--- src/rtl/match_sweep_pkg.sv ---
// Shared types and widths for the match-unit sweep sequencer.
package match_sweep_pkg;

    localparam int TT_W  = 8;
    localparam int IDX_W = 3;
    localparam int CNT_W = 4;

    typedef enum logic [1:0] {
        IDLE   = 2'd0,
        SETTLE = 2'd1,
        SAMPLE = 2'd2,
        FIN    = 2'd3
    } state_e;

endpackage

--- src/rtl/match_sweep_if.sv ---
// Board/match-unit side signals of the sweep sequencer.
interface match_sweep_if
    import match_sweep_pkg::*;
();
    logic            START;
    logic            ABORT;
    logic            Y_IN;
    logic            A;
    logic            B;
    logic            C;
    logic [TT_W-1:0] TT;
    logic            BUSY;
    logic            DONE;
    logic            MISMATCH;

    modport master (
        input  START, ABORT, Y_IN,
        output A, B, C, TT, BUSY, DONE, MISMATCH
    );

    modport slave (
        output START, ABORT, Y_IN,
        input  A, B, C, TT, BUSY, DONE, MISMATCH
    );
endinterface

--- src/rtl/match_settle_cnt.sv ---
// Loadable 4-bit settle down-counter; stops at zero.
module match_settle_cnt
    import match_sweep_pkg::*;
(
    input  logic             clk_i,
    input  logic             rst_i,
    input  logic             load_i,
    input  logic [CNT_W-1:0] load_val_i,
    output logic             zero_o
);

    logic [CNT_W-1:0] cnt_q, cnt_d;

    always_comb begin
        cnt_d = cnt_q;
        if (load_i)
            cnt_d = load_val_i;
        else if (cnt_q != '0)
            cnt_d = cnt_q - 1'b1;
    end

    always_ff @(posedge clk_i or posedge rst_i) begin
        if (rst_i) cnt_q <= '0;
        else       cnt_q <= cnt_d;
    end

    assign zero_o = (cnt_q == '0);

endmodule

--- src/rtl/match_sweep_ctrl.sv ---
// Steps A/B/C through all 8 vectors, captures Y into TT, checks it.
module match_sweep_ctrl
    import match_sweep_pkg::*;
#(
    parameter int unsigned     SETTLE_CYC = 2,
    parameter logic [TT_W-1:0] EXPECT     = 8'hE8
) (
    input  logic          CLK,
    input  logic          RST,
    match_sweep_if.master bus
);

    localparam logic [IDX_W-1:0] LAST = '1;
    localparam logic [CNT_W-1:0] LOAD_VAL = CNT_W'(SETTLE_CYC - 1);

    state_e           state_q, state_d;
    logic [IDX_W-1:0] idx_q, idx_d;
    logic [TT_W-1:0]  tt_q, tt_d;
    logic             busy_q, busy_d;
    logic             done_q, done_d;
    logic             mism_q, mism_d;
    logic             cnt_load;
    logic             cnt_zero;

    match_settle_cnt u_cnt (
        .clk_i      (CLK),
        .rst_i      (RST),
        .load_i     (cnt_load),
        .load_val_i (LOAD_VAL),
        .zero_o     (cnt_zero)
    );

    always_ff @(posedge CLK or posedge RST) begin
        if (RST) begin
            state_q <= IDLE;
            idx_q   <= '0;
            tt_q    <= '0;
            busy_q  <= 1'b0;
            done_q  <= 1'b0;
            mism_q  <= 1'b0;
        end else begin
            state_q <= state_d;
            idx_q   <= idx_d;
            tt_q    <= tt_d;
            busy_q  <= busy_d;
            done_q  <= done_d;
            mism_q  <= mism_d;
        end
    end

    always_comb begin
        state_d = state_q;
        if (bus.ABORT) begin
            state_d = IDLE;
        end else begin
            unique case (state_q)
                IDLE, FIN: if (bus.START) state_d = SETTLE;
                SETTLE:    if (cnt_zero) state_d = SAMPLE;
                SAMPLE:    state_d = (idx_q == LAST) ? FIN : SETTLE;
            endcase
        end
    end

    // Last sample compares with the bit being written this same cycle.
    always_comb begin
        idx_d    = idx_q;
        tt_d     = tt_q;
        busy_d   = busy_q;
        done_d   = done_q;
        mism_d   = mism_q;
        cnt_load = 1'b0;
        if (bus.ABORT) begin
            idx_d  = '0;
            busy_d = 1'b0;
            done_d = 1'b0;
            mism_d = 1'b0;
        end else begin
            unique case (state_q)
                IDLE, FIN: begin
                    if (bus.START) begin
                        idx_d    = '0;
                        tt_d     = '0;
                        busy_d   = 1'b1;
                        done_d   = 1'b0;
                        mism_d   = 1'b0;
                        cnt_load = 1'b1;
                    end
                end
                SETTLE: begin
                end
                SAMPLE: begin
                    tt_d[idx_q] = bus.Y_IN;
                    if (idx_q == LAST) begin
                        busy_d = 1'b0;
                        done_d = 1'b1;
                        mism_d = ({bus.Y_IN, tt_q[TT_W-2:0]} != EXPECT);
                    end else begin
                        idx_d    = idx_q + 1'b1;
                        cnt_load = 1'b1;
                    end
                end
            endcase
        end
    end

    assign bus.A        = idx_q[2];
    assign bus.B        = idx_q[1];
    assign bus.C        = idx_q[0];
    assign bus.TT       = tt_q;
    assign bus.BUSY     = busy_q;
    assign bus.DONE     = done_q;
    assign bus.MISMATCH = mism_q;

endmodule
--- src/flat_wrapper.sv ---
// flat-port wrapper written by rule: the top's interface ports become plain ports
module match_sweep_ctrl_flat import match_sweep_pkg::*;
#(
    parameter int unsigned     SETTLE_CYC = 2,
    parameter logic [TT_W-1:0] EXPECT     = 8'hE8
)
  (CLK, RST, bus_START, bus_ABORT, bus_Y_IN, bus_A, bus_B, bus_C, bus_TT, bus_BUSY, bus_DONE, bus_MISMATCH);
  match_sweep_if bus_i ();
  input  logic CLK;
  input  logic RST;
  input wire logic [$bits(bus_i.START)-1:0] bus_START;
  input wire logic [$bits(bus_i.ABORT)-1:0] bus_ABORT;
  input wire logic [$bits(bus_i.Y_IN)-1:0] bus_Y_IN;
  output wire logic [$bits(bus_i.A)-1:0] bus_A;
  output wire logic [$bits(bus_i.B)-1:0] bus_B;
  output wire logic [$bits(bus_i.C)-1:0] bus_C;
  output wire logic [$bits(bus_i.TT)-1:0] bus_TT;
  output wire logic [$bits(bus_i.BUSY)-1:0] bus_BUSY;
  output wire logic [$bits(bus_i.DONE)-1:0] bus_DONE;
  output wire logic [$bits(bus_i.MISMATCH)-1:0] bus_MISMATCH;
  assign bus_i.START = bus_START;
  assign bus_i.ABORT = bus_ABORT;
  assign bus_i.Y_IN = bus_Y_IN;
  assign bus_A = bus_i.A;
  assign bus_B = bus_i.B;
  assign bus_C = bus_i.C;
  assign bus_TT = bus_i.TT;
  assign bus_BUSY = bus_i.BUSY;
  assign bus_DONE = bus_i.DONE;
  assign bus_MISMATCH = bus_i.MISMATCH;
  match_sweep_ctrl #(.SETTLE_CYC(SETTLE_CYC), .EXPECT(EXPECT)) u_core (.CLK(CLK), .RST(RST), .bus(bus_i));
endmodule
--- config.mk ---
export PLATFORM = asap7
export DESIGN_NAME = match_sweep_ctrl_flat
export DESIGN_NICKNAME = d
export VERILOG_FILES = /design/src/rtl/match_sweep_pkg.sv /design/src/rtl/match_sweep_if.sv /design/src/rtl/match_settle_cnt.sv /design/src/rtl/match_sweep_ctrl.sv /design/src/flat_wrapper.sv
export SDC_FILE = /design/constraint.sdc
export NUM_CORES = 1
export LEC_CHECK = 0
export BUFFER_PORTS_ARGS = -buffer_cell BUFx3_ASAP7_75t_R
export CORE_MARGIN = 0.75
export CORE_UTILIZATION = 55
export CORNER = WC
export DETAILED_ROUTE_END_ITERATION = 7
export MAX_ROUTING_LAYER = M5
export PLACE_DENSITY = 0.78
export REMOVE_ABC_BUFFERS = 1
export SLEW_MARGIN = 15
export SYNTH_ARGS = -nofsm -noshare
export SYNTH_HDL_FRONTEND = slang
export SYNTH_SLANG_ARGS = --single-unit
export TNS_END_PERCENT = 50
--- constraint.sdc ---
# times in ps, capacitances in fF
create_clock -name CLK -period 400 [get_ports CLK]
set_input_delay 60 -clock CLK [delete_from_list [all_inputs] [get_ports CLK]]
set_output_delay 60 -clock CLK [all_outputs]
set_load 1 [all_outputs]
==> metrics.txt, run 1 <==
run status complete, no violations; crit-path cells BUFx2 -> INVx2 -> BUFx3; I/O Pins 19; Slowest Stage Delay on Critical Path 131 ps; CTS Buf Count 3; R2R Path Start u_core.state_q[0]; Clock Path Buffers 2; Placer Congestion 0.513; CTS tree built; Synth Cell Area 17.1 um2; pwr dens 4990 nW/um2; final-report max-slew violation count 0; GRT Resource Usage Total 9.42%; full die area 50.1 um2; LEAKAGE roughly 240 nW; Initial Util 56.9%; part of the power in registers between 30% and 40%; post_cts resized 0; FF-to-FF setup slack 40 ps; # DRC 0; Yosys top cell area share 44.3%; CP Data Required Time 340 ps; CTS clk-pin slew, worst paths 54 ps; crit end category primary output; Clock Skew 6.81 ps; post-synthesis simple-gate area fraction 22.4%; worst r2r dst u_core.bus.DONE; vias in the first global route 1122; WP data arrival just over 300 ps; worst skew pair latency about 69 ps; DR WL M4 21 um; R2R cell count 4; unrepaired setup endpoints after global routing no; area of the multi-input gates a little under 8 um2; most common cell in the netlist DFFASRHQNx1; Iter 0 DRT Violations 22; Port-buffer cells 18; Setup Viol. Count Final 0; largest net degree at the start of global routing 21; hpwl dp 216 um; Synth Flop Type DFFASRHQNx1; H-Tree Depth 1; Chip Height 7.08 um; gate count of the mapped netlist 124; worst setup slack after layout 33.2 ps; CP Class reg -> out; Antenna diodes 0; Worst-Margin Slew ~130 ps; Worst setup SP type flop; Critical Path Fanout Max 6; area leader, netlist DFFASRHQNx1; Mapped Avg Cell Area between 0.1 and 0.15 um2; vias per cell 5.88; Pint approximately 0.065 mW; Commonest cells post-synth 20 x DFFASRHQNx1, 16 x INVx1, 12 x OAI21x1; Final Cycle Share 91.7%; Max-Cap Viols 0; synthesis warning total 1; Sw Ratio between 30% and 40%; Slew HR 58.9%; number of fill cells in the layout roughly 180; M3 Routed Length 138 um; register bit total from synthesis 20; Seq. cell area 7.58 um2; Min-Delay Path Class in -> async; fin nets between 150 and 200; num rows 20; wire per inst 1.38 um; DR top layer M5; first-pass GRT wire length 467 um; Routed Antenna Nets 0; Hold Vio Cnt, Final 0; synth unique cells 29; share of layout cells above drive strength 1 32.7%; FMAX between 2 and 3 GHz; Core Region around 30 um2; adder-cell share of the synthesized area 0.767%; Switching Power 0.0383 mW; clock root buffer BUFx2; ys async rst share 100%; Post-CTS Setup Bufs 0; XOR/XNOR share of the synthesized area 0.938%; dpl ws 47.4 ps; CP max stage cell DFFASRHQNx1; Seq/Total Area, Yosys 44.3%; GR Overflow Total 0; Compound-Gate Fraction of Synth Area 21.1%; maximum vdd drop 0.00384 V; DRT Pass-1 Iters 2; Setup TNS Final 0 ps; Clk network pwr share 25.7%; M2 Wirelength 112 um; clock sinks 20; crit path time final 367 ps; area grow syn2layout 21.7%; vias 1187; top area cells in the synthesized netlist DFFASRHQNx1 44%, OAI21x1 8.2%, NAND2x1 5.6%; main combinational cell family by area after synthesis simple AND/OR/NAND/NOR gates; die span in x 7.08 um; final WL about 280 um; Comb power frac 34.5%
[worst max-delay path: cells and delay by family, from the launching register on]
family,cells,cell delay [ps]
flops,1,131
buf+inv,3,107
[per-layer routing]
layer | up-vias | global-route usage, %
M7 | - | -
M6 | 0 | -
M5 | 0 | 1.91
M4 | 12 | 1.93
M3 | 58 | 14.6
M2 | 649 | 16.8
M1 | 468 | -
[per-stage QoR]
stage / total power [mW] / util [%] / area (um2) / instances / hold slack, ps
after floorplan: 0.0709 / - / 17.2 / 135 / 73.1
after global placement: 0.0766 / 66.8 / 20.1 / 195 / 81.9
after detailed placement: 0.0773 / 66.8 / 20.1 / 195 / 83.5
after CTS: 0.104 / 68.2 / 20.5 / 199 / 24.1
after global routing: 0.108 / 69.3 / 20.8 / 202 / 14.0
final: 0.104 / 69.3 / 20.8 / 202 / 17.5
[power by group through the flow]
| stage | clock network, mW | logic (mW) | registers (mW) |
|---|---|---|---|
| floorplan | 0 | 0.0294 | 0.0415 |
| global placement | 0 | 0.0347 | 0.0419 |
| detailed placement | 0 | 0.0351 | 0.0422 |
| CTS | 0.0272 | 0.0352 | 0.0413 |
| global route | 0.0285 | 0.0380 | 0.0419 |
| finish | 0.0267 | 0.0358 | 0.0413 |
[area by class of cell]
| class | count | area share (%) |
|---|---|---|
| well taps | 40 | 5.61 |
| flip-flops and latches | 20 | 36.4 |
| tie cells | 20 | 4.20 |
| inverters | 21 | 4.77 |
| repair buffers | 23 | 9.88 |
| multi-input cells | 74 | 37.2 |
| clock buffers | 4 | 1.89 |
[worst max-delay path by stage]
stage                           start                    end  slack, ps
detailed placement  u_core.state_q[0]  u_core.u_cnt.cnt_q[0]         47
floorplan           u_core.state_q[0]  u_core.u_cnt.cnt_q[0]         63
CTS                   u_core.idx_q[0]                  bus_C         32
finish                u_core.idx_q[0]                  bus_C         33
global placement    u_core.state_q[0]  u_core.u_cnt.cnt_q[0]         56
global route          u_core.idx_q[0]                  bus_C         21
[logic make-up (layout without fill, tap and decap cells)]
family,count (synthesis),after routing
AOI/OAI and AO/OA,31,31
xor gates and xnor gates,1,1
adders and majority gates,1,1
buffers and inverters,29,48
DFF,20,20
other,1,20
and+or+nand+nor,41,41
[state kept, by name (all words and copies together), names as in the netlist]
signal / cells
u_core.bus.TT: 8
u_core.bus.BUSY: 1
u_core.state_q: 2
u_core.u_cnt.cnt_q: 4
u_core.idx_q: 3
u_core.bus.DONE: 1
u_core.bus.MISMATCH: 1
[timing repair]
| action | in CTS | in global routing |
|---|---|---|
| hold endpoints to repair | 0 | 3 |
| hold buffers | 0 | 1 |
| endpoints found under the setup margin | 0 | 0 |
[cells in the final DEF, fill, tap and decap left out, drive strengths merged, types with 2 or more instances in the layout]
master	instances
INV	21
AOI22	2
AO21	3
OR4	2
BUF	27
OR2	4
AND4	3
NOR2	4
OA211	8
AND3	7
OAI21	12
DFFASRHQN	20
TIEHI	20
AND2	2
OR3	5
OA21	3
NAND2	11
No activity file was read; power rests on OpenSTA's default activity.
==> run 2, diff against run 1 <==
--- a/config.mk
+++ b/config.mk
@@ -5,6 +5,7 @@
 export SDC_FILE = /design/constraint.sdc
 export NUM_CORES = 1
 export LEC_CHECK = 0
+export ABC_AREA = 1
 export BUFFER_PORTS_ARGS = -buffer_cell BUFx3_ASAP7_75t_R
 export CORE_MARGIN = 0.75
 export CORE_UTILIZATION = 55
@@ -13,6 +14,7 @@
 export MAX_ROUTING_LAYER = M5
 export PLACE_DENSITY = 0.78
 export REMOVE_ABC_BUFFERS = 1
+export SETUP_SLACK_MARGIN = 50.0
 export SLEW_MARGIN = 15
 export SYNTH_ARGS = -nofsm -noshare
 export SYNTH_HDL_FRONTEND = slang
==> run 2 against run 1 <==
Area after synthesis increased by 17%. Final area is 15% higher. Fmax increased by 7.2%. Die area rose by 13%. Hold slack worse by 6.1 ps. Combinational power grew 80%. Sequential share of layout area fell by 4.9 points. Core utilization down 1.8 points. Setup slack improved by 25 ps. Critical path type is now reg -> reg. Highest routed layer unchanged.
==> metrics.txt, run 2 <==
run status complete, no violations (unchanged); largest net degree at the start of global routing 21 (unchanged); DRT Pass-1 Iters 3 (was 2); Iter 0 DRT Violations 5 (was 22); ys async rst share 100% (unchanged); Antenna diodes 0 (unchanged); vias per cell 5.54 (was 5.88); Yosys top cell area share 37.9% (was 44.3%); Final Cycle Share 85.5% (was 91.7%); Chip Height 7.53 um (was 7.08 um); Setup TNS Final 0 ps (unchanged); pwr dens 5390 nW/um2 (was 4990 nW/um2); clock sinks 20 (unchanged); Synth Flop Type DFFASRHQNx1 (unchanged); crit-path cells INVx8 -> OAI21x1 -> NAND2x1 -> AOI21x1 -> OAI21x1 (was BUFx2 -> INVx2 -> BUFx3); Slew HR 58.5% (was 58.9%); GR Overflow Total 0 (unchanged); Port-buffer cells 18 (unchanged); full die area 56.7 um2 (was 50.1 um2); crit path time final 342 ps (was 367 ps); Worst setup SP type flop (unchanged); Synth Cell Area 20.0 um2 (was 17.1 um2); I/O Pins 19 (unchanged); first-pass GRT wire length 561 um (was 467 um); top area cells in the synthesized netlist DFFASRHQNx1 38%, OAI21x1 10%, NAND2x1 9.6% (was DFFASRHQNx1 44%, OAI21x1 8.2%, NAND2x1 5.6%); maximum vdd drop 0.00221 V (was 0.00384 V); worst skew pair latency 67 ps (was 69 ps); share of layout cells above drive strength 1 24.6% (was 32.7%); vias in the first global route 1280 (was 1122); Worst-Margin Slew 133 ps (was 132 ps); Critical Path Fanout Max 5 (was 6); CP Data Required Time 438 ps (was 340 ps); # DRC 0 (unchanged); most common cell after layout, fill and taps aside INVx1; CP delay by family, top flip-flops (unchanged); CTS tree built (unchanged); FMAX 2.92 GHz (was 2.73 GHz); CP max stage cell DFFASRHQNx1 (unchanged); CTS clk-pin slew, worst paths 49 ps (was 54 ps); Setup Viol. Count Final 0 (unchanged); vias 1325 (was 1187); Clock Path Buffers 2 (unchanged); Seq/Total Area, Yosys 37.9% (was 44.3%); max FFs per register 8 (unchanged); Core Region 35.6 um2 (was 30.0 um2); wire per inst 1.38 um (about the same); num rows 22 (was 20); hpwl dp 262 um (was 216 um); Clock Skew 5.90 ps (was 6.81 ps); WP data arrival 380 ps (was 307 ps); final-report max-slew violation count 0 (unchanged); CTS Buf Count 3 (unchanged); Hold Slack 11.4 ps (was 17.5 ps); CP Class reg -> reg (was reg -> out); buffers and inverters on the worst path 1 (was 3); Min-Delay Path Class in -> async (unchanged); gate count of the mapped netlist 151 (was 124); synthesis warning total 1 (unchanged); Initial Util 56.2% (was 56.9%); Max-Cap Viols 0 (unchanged); FF-to-FF setup slack 58 ps (was 40 ps); final WL 330 um (was 279 um); most common cell in the netlist INVx1 (was DFFASRHQNx1); Mapped Avg Cell Area 0.133 um2 (was 0.138 um2); Hold Vio Cnt, Final 0 (unchanged); clock root buffer BUFx2 (unchanged); Slowest Stage Delay on Critical Path 133 ps (was 131 ps); H-Tree Depth 1 (unchanged); register bit total from synthesis 20 (unchanged); synth unique cells 25 (was 29); die span in x 7.53 um (was 7.08 um); Placer Congestion 0.571 (was 0.513); commonest non-fill, non-tap cells in the layout 26 x INVx1, 23 x NAND2x1, 20 x BUFx3, 20 x DFFASRHQNx1, 20 x TIEHIx1 (was 20 x DFFASRHQNx1, 20 x TIEHIx1, 18 x BUFx3); fin nets 202 (was 168); CP most frequent cell OAI21x1; unrepaired setup endpoints after global routing yes (was no); Commonest cells post-synth 27 x INVx1, 22 x NAND2x1, 20 x DFFASRHQNx1 (was 20 x DFFASRHQNx1, 16 x INVx1, 12 x OAI21x1); area leader, netlist DFFASRHQNx1 (unchanged); LEAKAGE 269 nW (was 243 nW); Routed Antenna Nets 0 (unchanged); GRT Resource Usage Total 10.0% (was 9.42%); crit end category flop (was primary output); area grow syn2layout 20.0% (was 21.7%)
## run 2: cell count changes in the layout (fill, tap and decap cells not counted), moves of 4 or more
cell     delta
AOI21x1    +15
NAND2x1    +12
INVx1      +10
NOR2x1     +10
OA211x2     -8
OAI21x1     +6
AND3x1      -5
OR3x1       -5
INVx2       -4
## run 2: layout make-up
class / count / area (um2)
fillers: 200 / 11.6
multi-input cells: 96 / 10.3
flip-flops and latches: 20 / 7.58
repair buffers: 26 / 2.26
inverters: 30 / 1.49
well taps: 44 / 1.28
tie cells: 20 / 0.875
clock buffers: 3 / 0.219
## run 2: through the flow
| step | total power, mW | util [%] | cells | cell area [um2] | setup slack [ps] |
|---|---|---|---|---|---|
| after floorplan | 0.0982 | - | 165 | 20.1 | -5.47 |
| after global placement | 0.108 | 65.4 | 231 | 23.3 | 50.7 |
| after detailed placement | 0.109 | 65.4 | 231 | 23.3 | 45.4 |
| after CTS | 0.128 | 66.6 | 236 | 23.7 | 51.7 |
| after global routing | 0.136 | 67.5 | 239 | 24.0 | 48.6 |
| final | 0.129 | 67.5 | 239 | 24.0 | 57.8 |
## run 2: path summary, 6_finish.rpt
path                              startpoint                    end  cells past startpoint
setup / recovery           u_core.state_q[0]       u_core.bus.TT[0]                      5
hold / removal                           RST  u_core.u_cnt.cnt_q[1]                      2
setup reg to reg           u_core.state_q[0]       u_core.bus.TT[0]                      5
hold reg to reg             u_core.bus.TT[5]       u_core.bus.TT[5]                      1
max in group asynchronous                RST       u_core.bus.TT[4]                      2
min in group CLK                    bus_Y_IN       u_core.bus.TT[7]                      3
## run 2: metal layers
layer  global-route usage [%]  routed length [um]  vias up
M4                       1.53                  16       11
M7                          -                   0        -
M6                          -                   0        0
M1                          -                   -      533
M3                       15.4                 172       45
M5                       2.86                   9        0
M2                       17.8                 131      736
## run 2: power by group
part	total [mW]	internal [mW]	switching (mW)
clock network	0.0191	0.00609	0.0130
logic	0.0644	0.0286	0.0355
registers	0.0459	0.0390	0.00687
## run 2: worst register-to-register path: cells and delay by family (launching register included)
| family | cells | stage delay (ps) |
|---|---|---|
| buffers and inverters | 1 | 27 |
| and+or+nand+nor | 1 | 62 |
| DFF | 1 | 133 |
| AOI/OAI and AO/OA | 3 | 90 |
## run 2: cell families after synthesis
kind of cell	Yosys count	share of synthesized area, %
fa+ha+maj	1	0.655
compound gates	36	20.7
flops	20	37.9
simple gates	56	28.1
buf+inv	35	10.9
xor+xnor	2	1.60
other cells	1	0.218
## run 2: timing repair
item | CTS | global route
pin swaps | 0 | 2
resized for setup | 0 | 4
gates cloned | 0 | 1
hold buffers | 0 | 0
endpoints found under the setup margin | 9 | 10
setup buffers | 2 | 2
==> run 3, diff against run 2 <==
--- a/config.mk
+++ b/config.mk
@@ -5,12 +5,12 @@
 export SDC_FILE = /design/constraint.sdc
 export NUM_CORES = 1
 export LEC_CHECK = 0
-export ABC_AREA = 1
 export BUFFER_PORTS_ARGS = -buffer_cell BUFx3_ASAP7_75t_R
-export CORE_MARGIN = 0.75
+export CORE_MARGIN = 1
 export CORE_UTILIZATION = 55
 export CORNER = WC
 export DETAILED_ROUTE_END_ITERATION = 7
+export GPL_ROUTABILITY_DRIVEN = 0
 export MAX_ROUTING_LAYER = M5
 export PLACE_DENSITY = 0.78
 export REMOVE_ABC_BUFFERS = 1
==> run 3 against run 2 <==
Sequential power shrank 12%. First-iteration DRC count grew to 5.4 times the previous value. Final cell count shrank 14%. Sequential share of layout area grew 4.4 points. Routed wire length shrank 11%. Via count shrank 9.9%. Clock-buffer cell count grew 1. Setup slack lost 4.3 ps. Highest routed layer unchanged.
==> metrics.txt, run 3 (synthesis results as in run 1) <==
run status complete, no violations (unchanged); H-Tree Depth 1 (unchanged); crit path from u_core.state_q[0] (unchanged); CTS clk-pin slew, worst paths 50 ps (was 49 ps); max FFs per register 8 (unchanged); Clock Path Buffers 2 (unchanged); area of the multi-input gates 7.76 um2 (was 10.3 um2); Routed Antenna Nets 0 (unchanged); largest net degree at the start of global routing 21 (unchanged); Worst setup SP type flop (unchanged); buffers and inverters on the worst path 1 (unchanged); clock root buffer BUFx2 (unchanged); Iter 0 DRT Violations 27 (was 5); Hold Vio Cnt, Final 0 (unchanged); hpwl dp 220 um (was 262 um); Min-Delay Path Class in -> async (unchanged); worst skew pair latency 67 ps (about the same); CTS tree built (unchanged); unrepaired setup endpoints after global routing yes (unchanged); share of layout cells above drive strength 1 34.9% (was 24.6%); Critical Path Fanout Max 8 (was 5); FMAX 2.89 GHz (was 2.92 GHz); Sw Ratio 36.4% (was 42.8%); wire per inst 1.43 um (was 1.38 um); CTS Buf Count 3 (unchanged); pwr dens 4970 nW/um2 (was 5390 nW/um2); area grow syn2layout 23.4% (was 20.0%); Antenna diodes 0 (unchanged); maximum vdd drop 0.00373 V (was 0.00221 V); fin nets 172 (was 202); Core Region 29.7 um2 (was 35.6 um2); CP max stage cell DFFASRHQNx1 (unchanged); CP Data Required Time 447 ps (was 438 ps); Final Cycle Share 86.6% (was 85.5%); Clk network pwr share 24.7% (was 14.8%); FF-to-FF setup slack 53 ps (was 58 ps); Chip Height 7.58 um (was 7.53 um); first-pass GRT wire length 479 um (was 561 um); DRT Pass-1 Iters 2 (was 3); Slew HR 67.6% (was 58.5%); final WL 294 um (was 330 um); Comb power frac 36.5% (was 49.8%); Setup Viol. Count Final 0 (unchanged); # DRC 0 (unchanged); final-report max-slew violation count 0 (unchanged); vias 1194 (was 1325); Setup TNS Final 0 ps (unchanged); Worst-Margin Slew 104 ps (was 133 ps); Max-Cap Viols 0 (unchanged); Slowest Stage Delay on Critical Path 129 ps (was 133 ps); Switching Power 0.0382 mW (was 0.0554 mW); crit path time final 347 ps (was 342 ps); CP Class reg -> reg (unchanged); M2 Wirelength 115 um (was 131 um); R2R Path Start u_core.state_q[0] (unchanged); die span in x 7.58 um (was 7.53 um); num rows 20 (was 22); GR Overflow Total 0 (unchanged); number of fill cells in the layout 155 (was 200); Hold Slack 23.2 ps (was 11.4 ps); I/O Pins 19 (unchanged); DR WL M4 27 um (was 16 um); crit-path cells INVx2 -> OR3x1 -> OAI21x1 -> AO21x2 (was INVx8 -> OAI21x1 -> NAND2x1 -> AOI21x1 -> OAI21x1); Clock Skew 5.96 ps (was 5.90 ps); full die area 57.4 um2 (was 56.7 um2); part of the power in registers 38.7% (was 35.5%); Port-buffer cells 18 (unchanged); vias per cell 5.80 (was 5.54); Pint 0.0665 mW (was 0.0737 mW); CP delay by family, top flip-flops (unchanged); WP data arrival 393 ps (was 380 ps); Seq. cell area 7.58 um2 (unchanged); commonest non-fill, non-tap cells in the layout 20 x DFFASRHQNx1, 20 x TIEHIx1, 18 x BUFx3 (was 26 x INVx1, 23 x NAND2x1, 20 x BUFx3, 20 x DFFASRHQNx1, 20 x TIEHIx1); GRT Resource Usage Total 8.23% (was 10.0%); LEAKAGE 248 nW (was 269 nW); clock sinks 20 (unchanged); Initial Util 57.5% (was 56.2%); DR top layer M5 (unchanged); Final Util 71.0% (was 67.5%); M3 Routed Length 139 um (was 172 um); vias in the first global route 1061 (was 1280); crit end category flop (unchanged)
run 3: layout make-up:
cell class                 count  share of cell area [%]
clock buffer                   4                    1.86
inverter                      21                    4.70
multi-input combinational     74                    36.7
sequential                    20                    35.9
tap                           40                    5.52
tie                           20                    4.14
timing repair buffer          27                    11.1
run 3: what timing repair did:
action	CTS	global route
hold endpoints to repair	0	4
gates cloned	0	0
pin swaps	0	0
setup buffers	1	3
endpoints found under the setup margin	2	14
hold buffers	0	1
resized for setup	0	1
run 3: worst paths after layout:
kind	endpoint	depth (start not counted)
setup / recovery	u_core.u_cnt.cnt_q[0]	4
max in group asynchronous	u_core.bus.TT[5]	4
min in group CLK	u_core.state_q[1]	3
hold reg to reg	u_core.bus.TT[7]	1
setup reg to reg	u_core.u_cnt.cnt_q[0]	4
hold / removal	u_core.u_cnt.cnt_q[0]	3
run 3: worst reg2reg max path: stages, from the launching register on:
cell	delay, ps
DFFASRHQNx1	129
INVx2	25
OR3x1	78
OAI21x1	54
AO21x2	40
run 3: routing by layer:
metal / global-route usage, % / vias up
M4: 1.57 / 13
M3: 11.9 / 75
M6: - / 0
M5: 2.40 / 0
M7: - / -
M1: - / 476
M2: 15.2 / 630
run 3: power groups by stage:
stage,Sequential [mW],Combinational [mW],Clock (mW)
4_1_cts,0.0408,0.0358,0.0264
3_3_place_gp,0.0420,0.0349,0
6_report,0.0406,0.0384,0.0260
5_1_grt,0.0413,0.0404,0.0279
2_1_floorplan,0.0415,0.0294,0
3_5_place_dp,0.0422,0.0351,0
run 3: through the flow:
| step | setup WS, ps | instances | cell area [um2] | total power [mW] |
|---|---|---|---|---|
| after floorplan | 63.0 | 135 | 17.2 | 0.0709 |
| after detailed placement | 50.0 | 195 | 20.1 | 0.0773 |
| after CTS | 47.7 | 200 | 20.5 | 0.103 |
| after global placement | 56.8 | 195 | 20.1 | 0.0769 |
| final | 53.5 | 206 | 21.1 | 0.105 |
| after global routing | 44.6 | 206 | 21.1 | 0.110 |
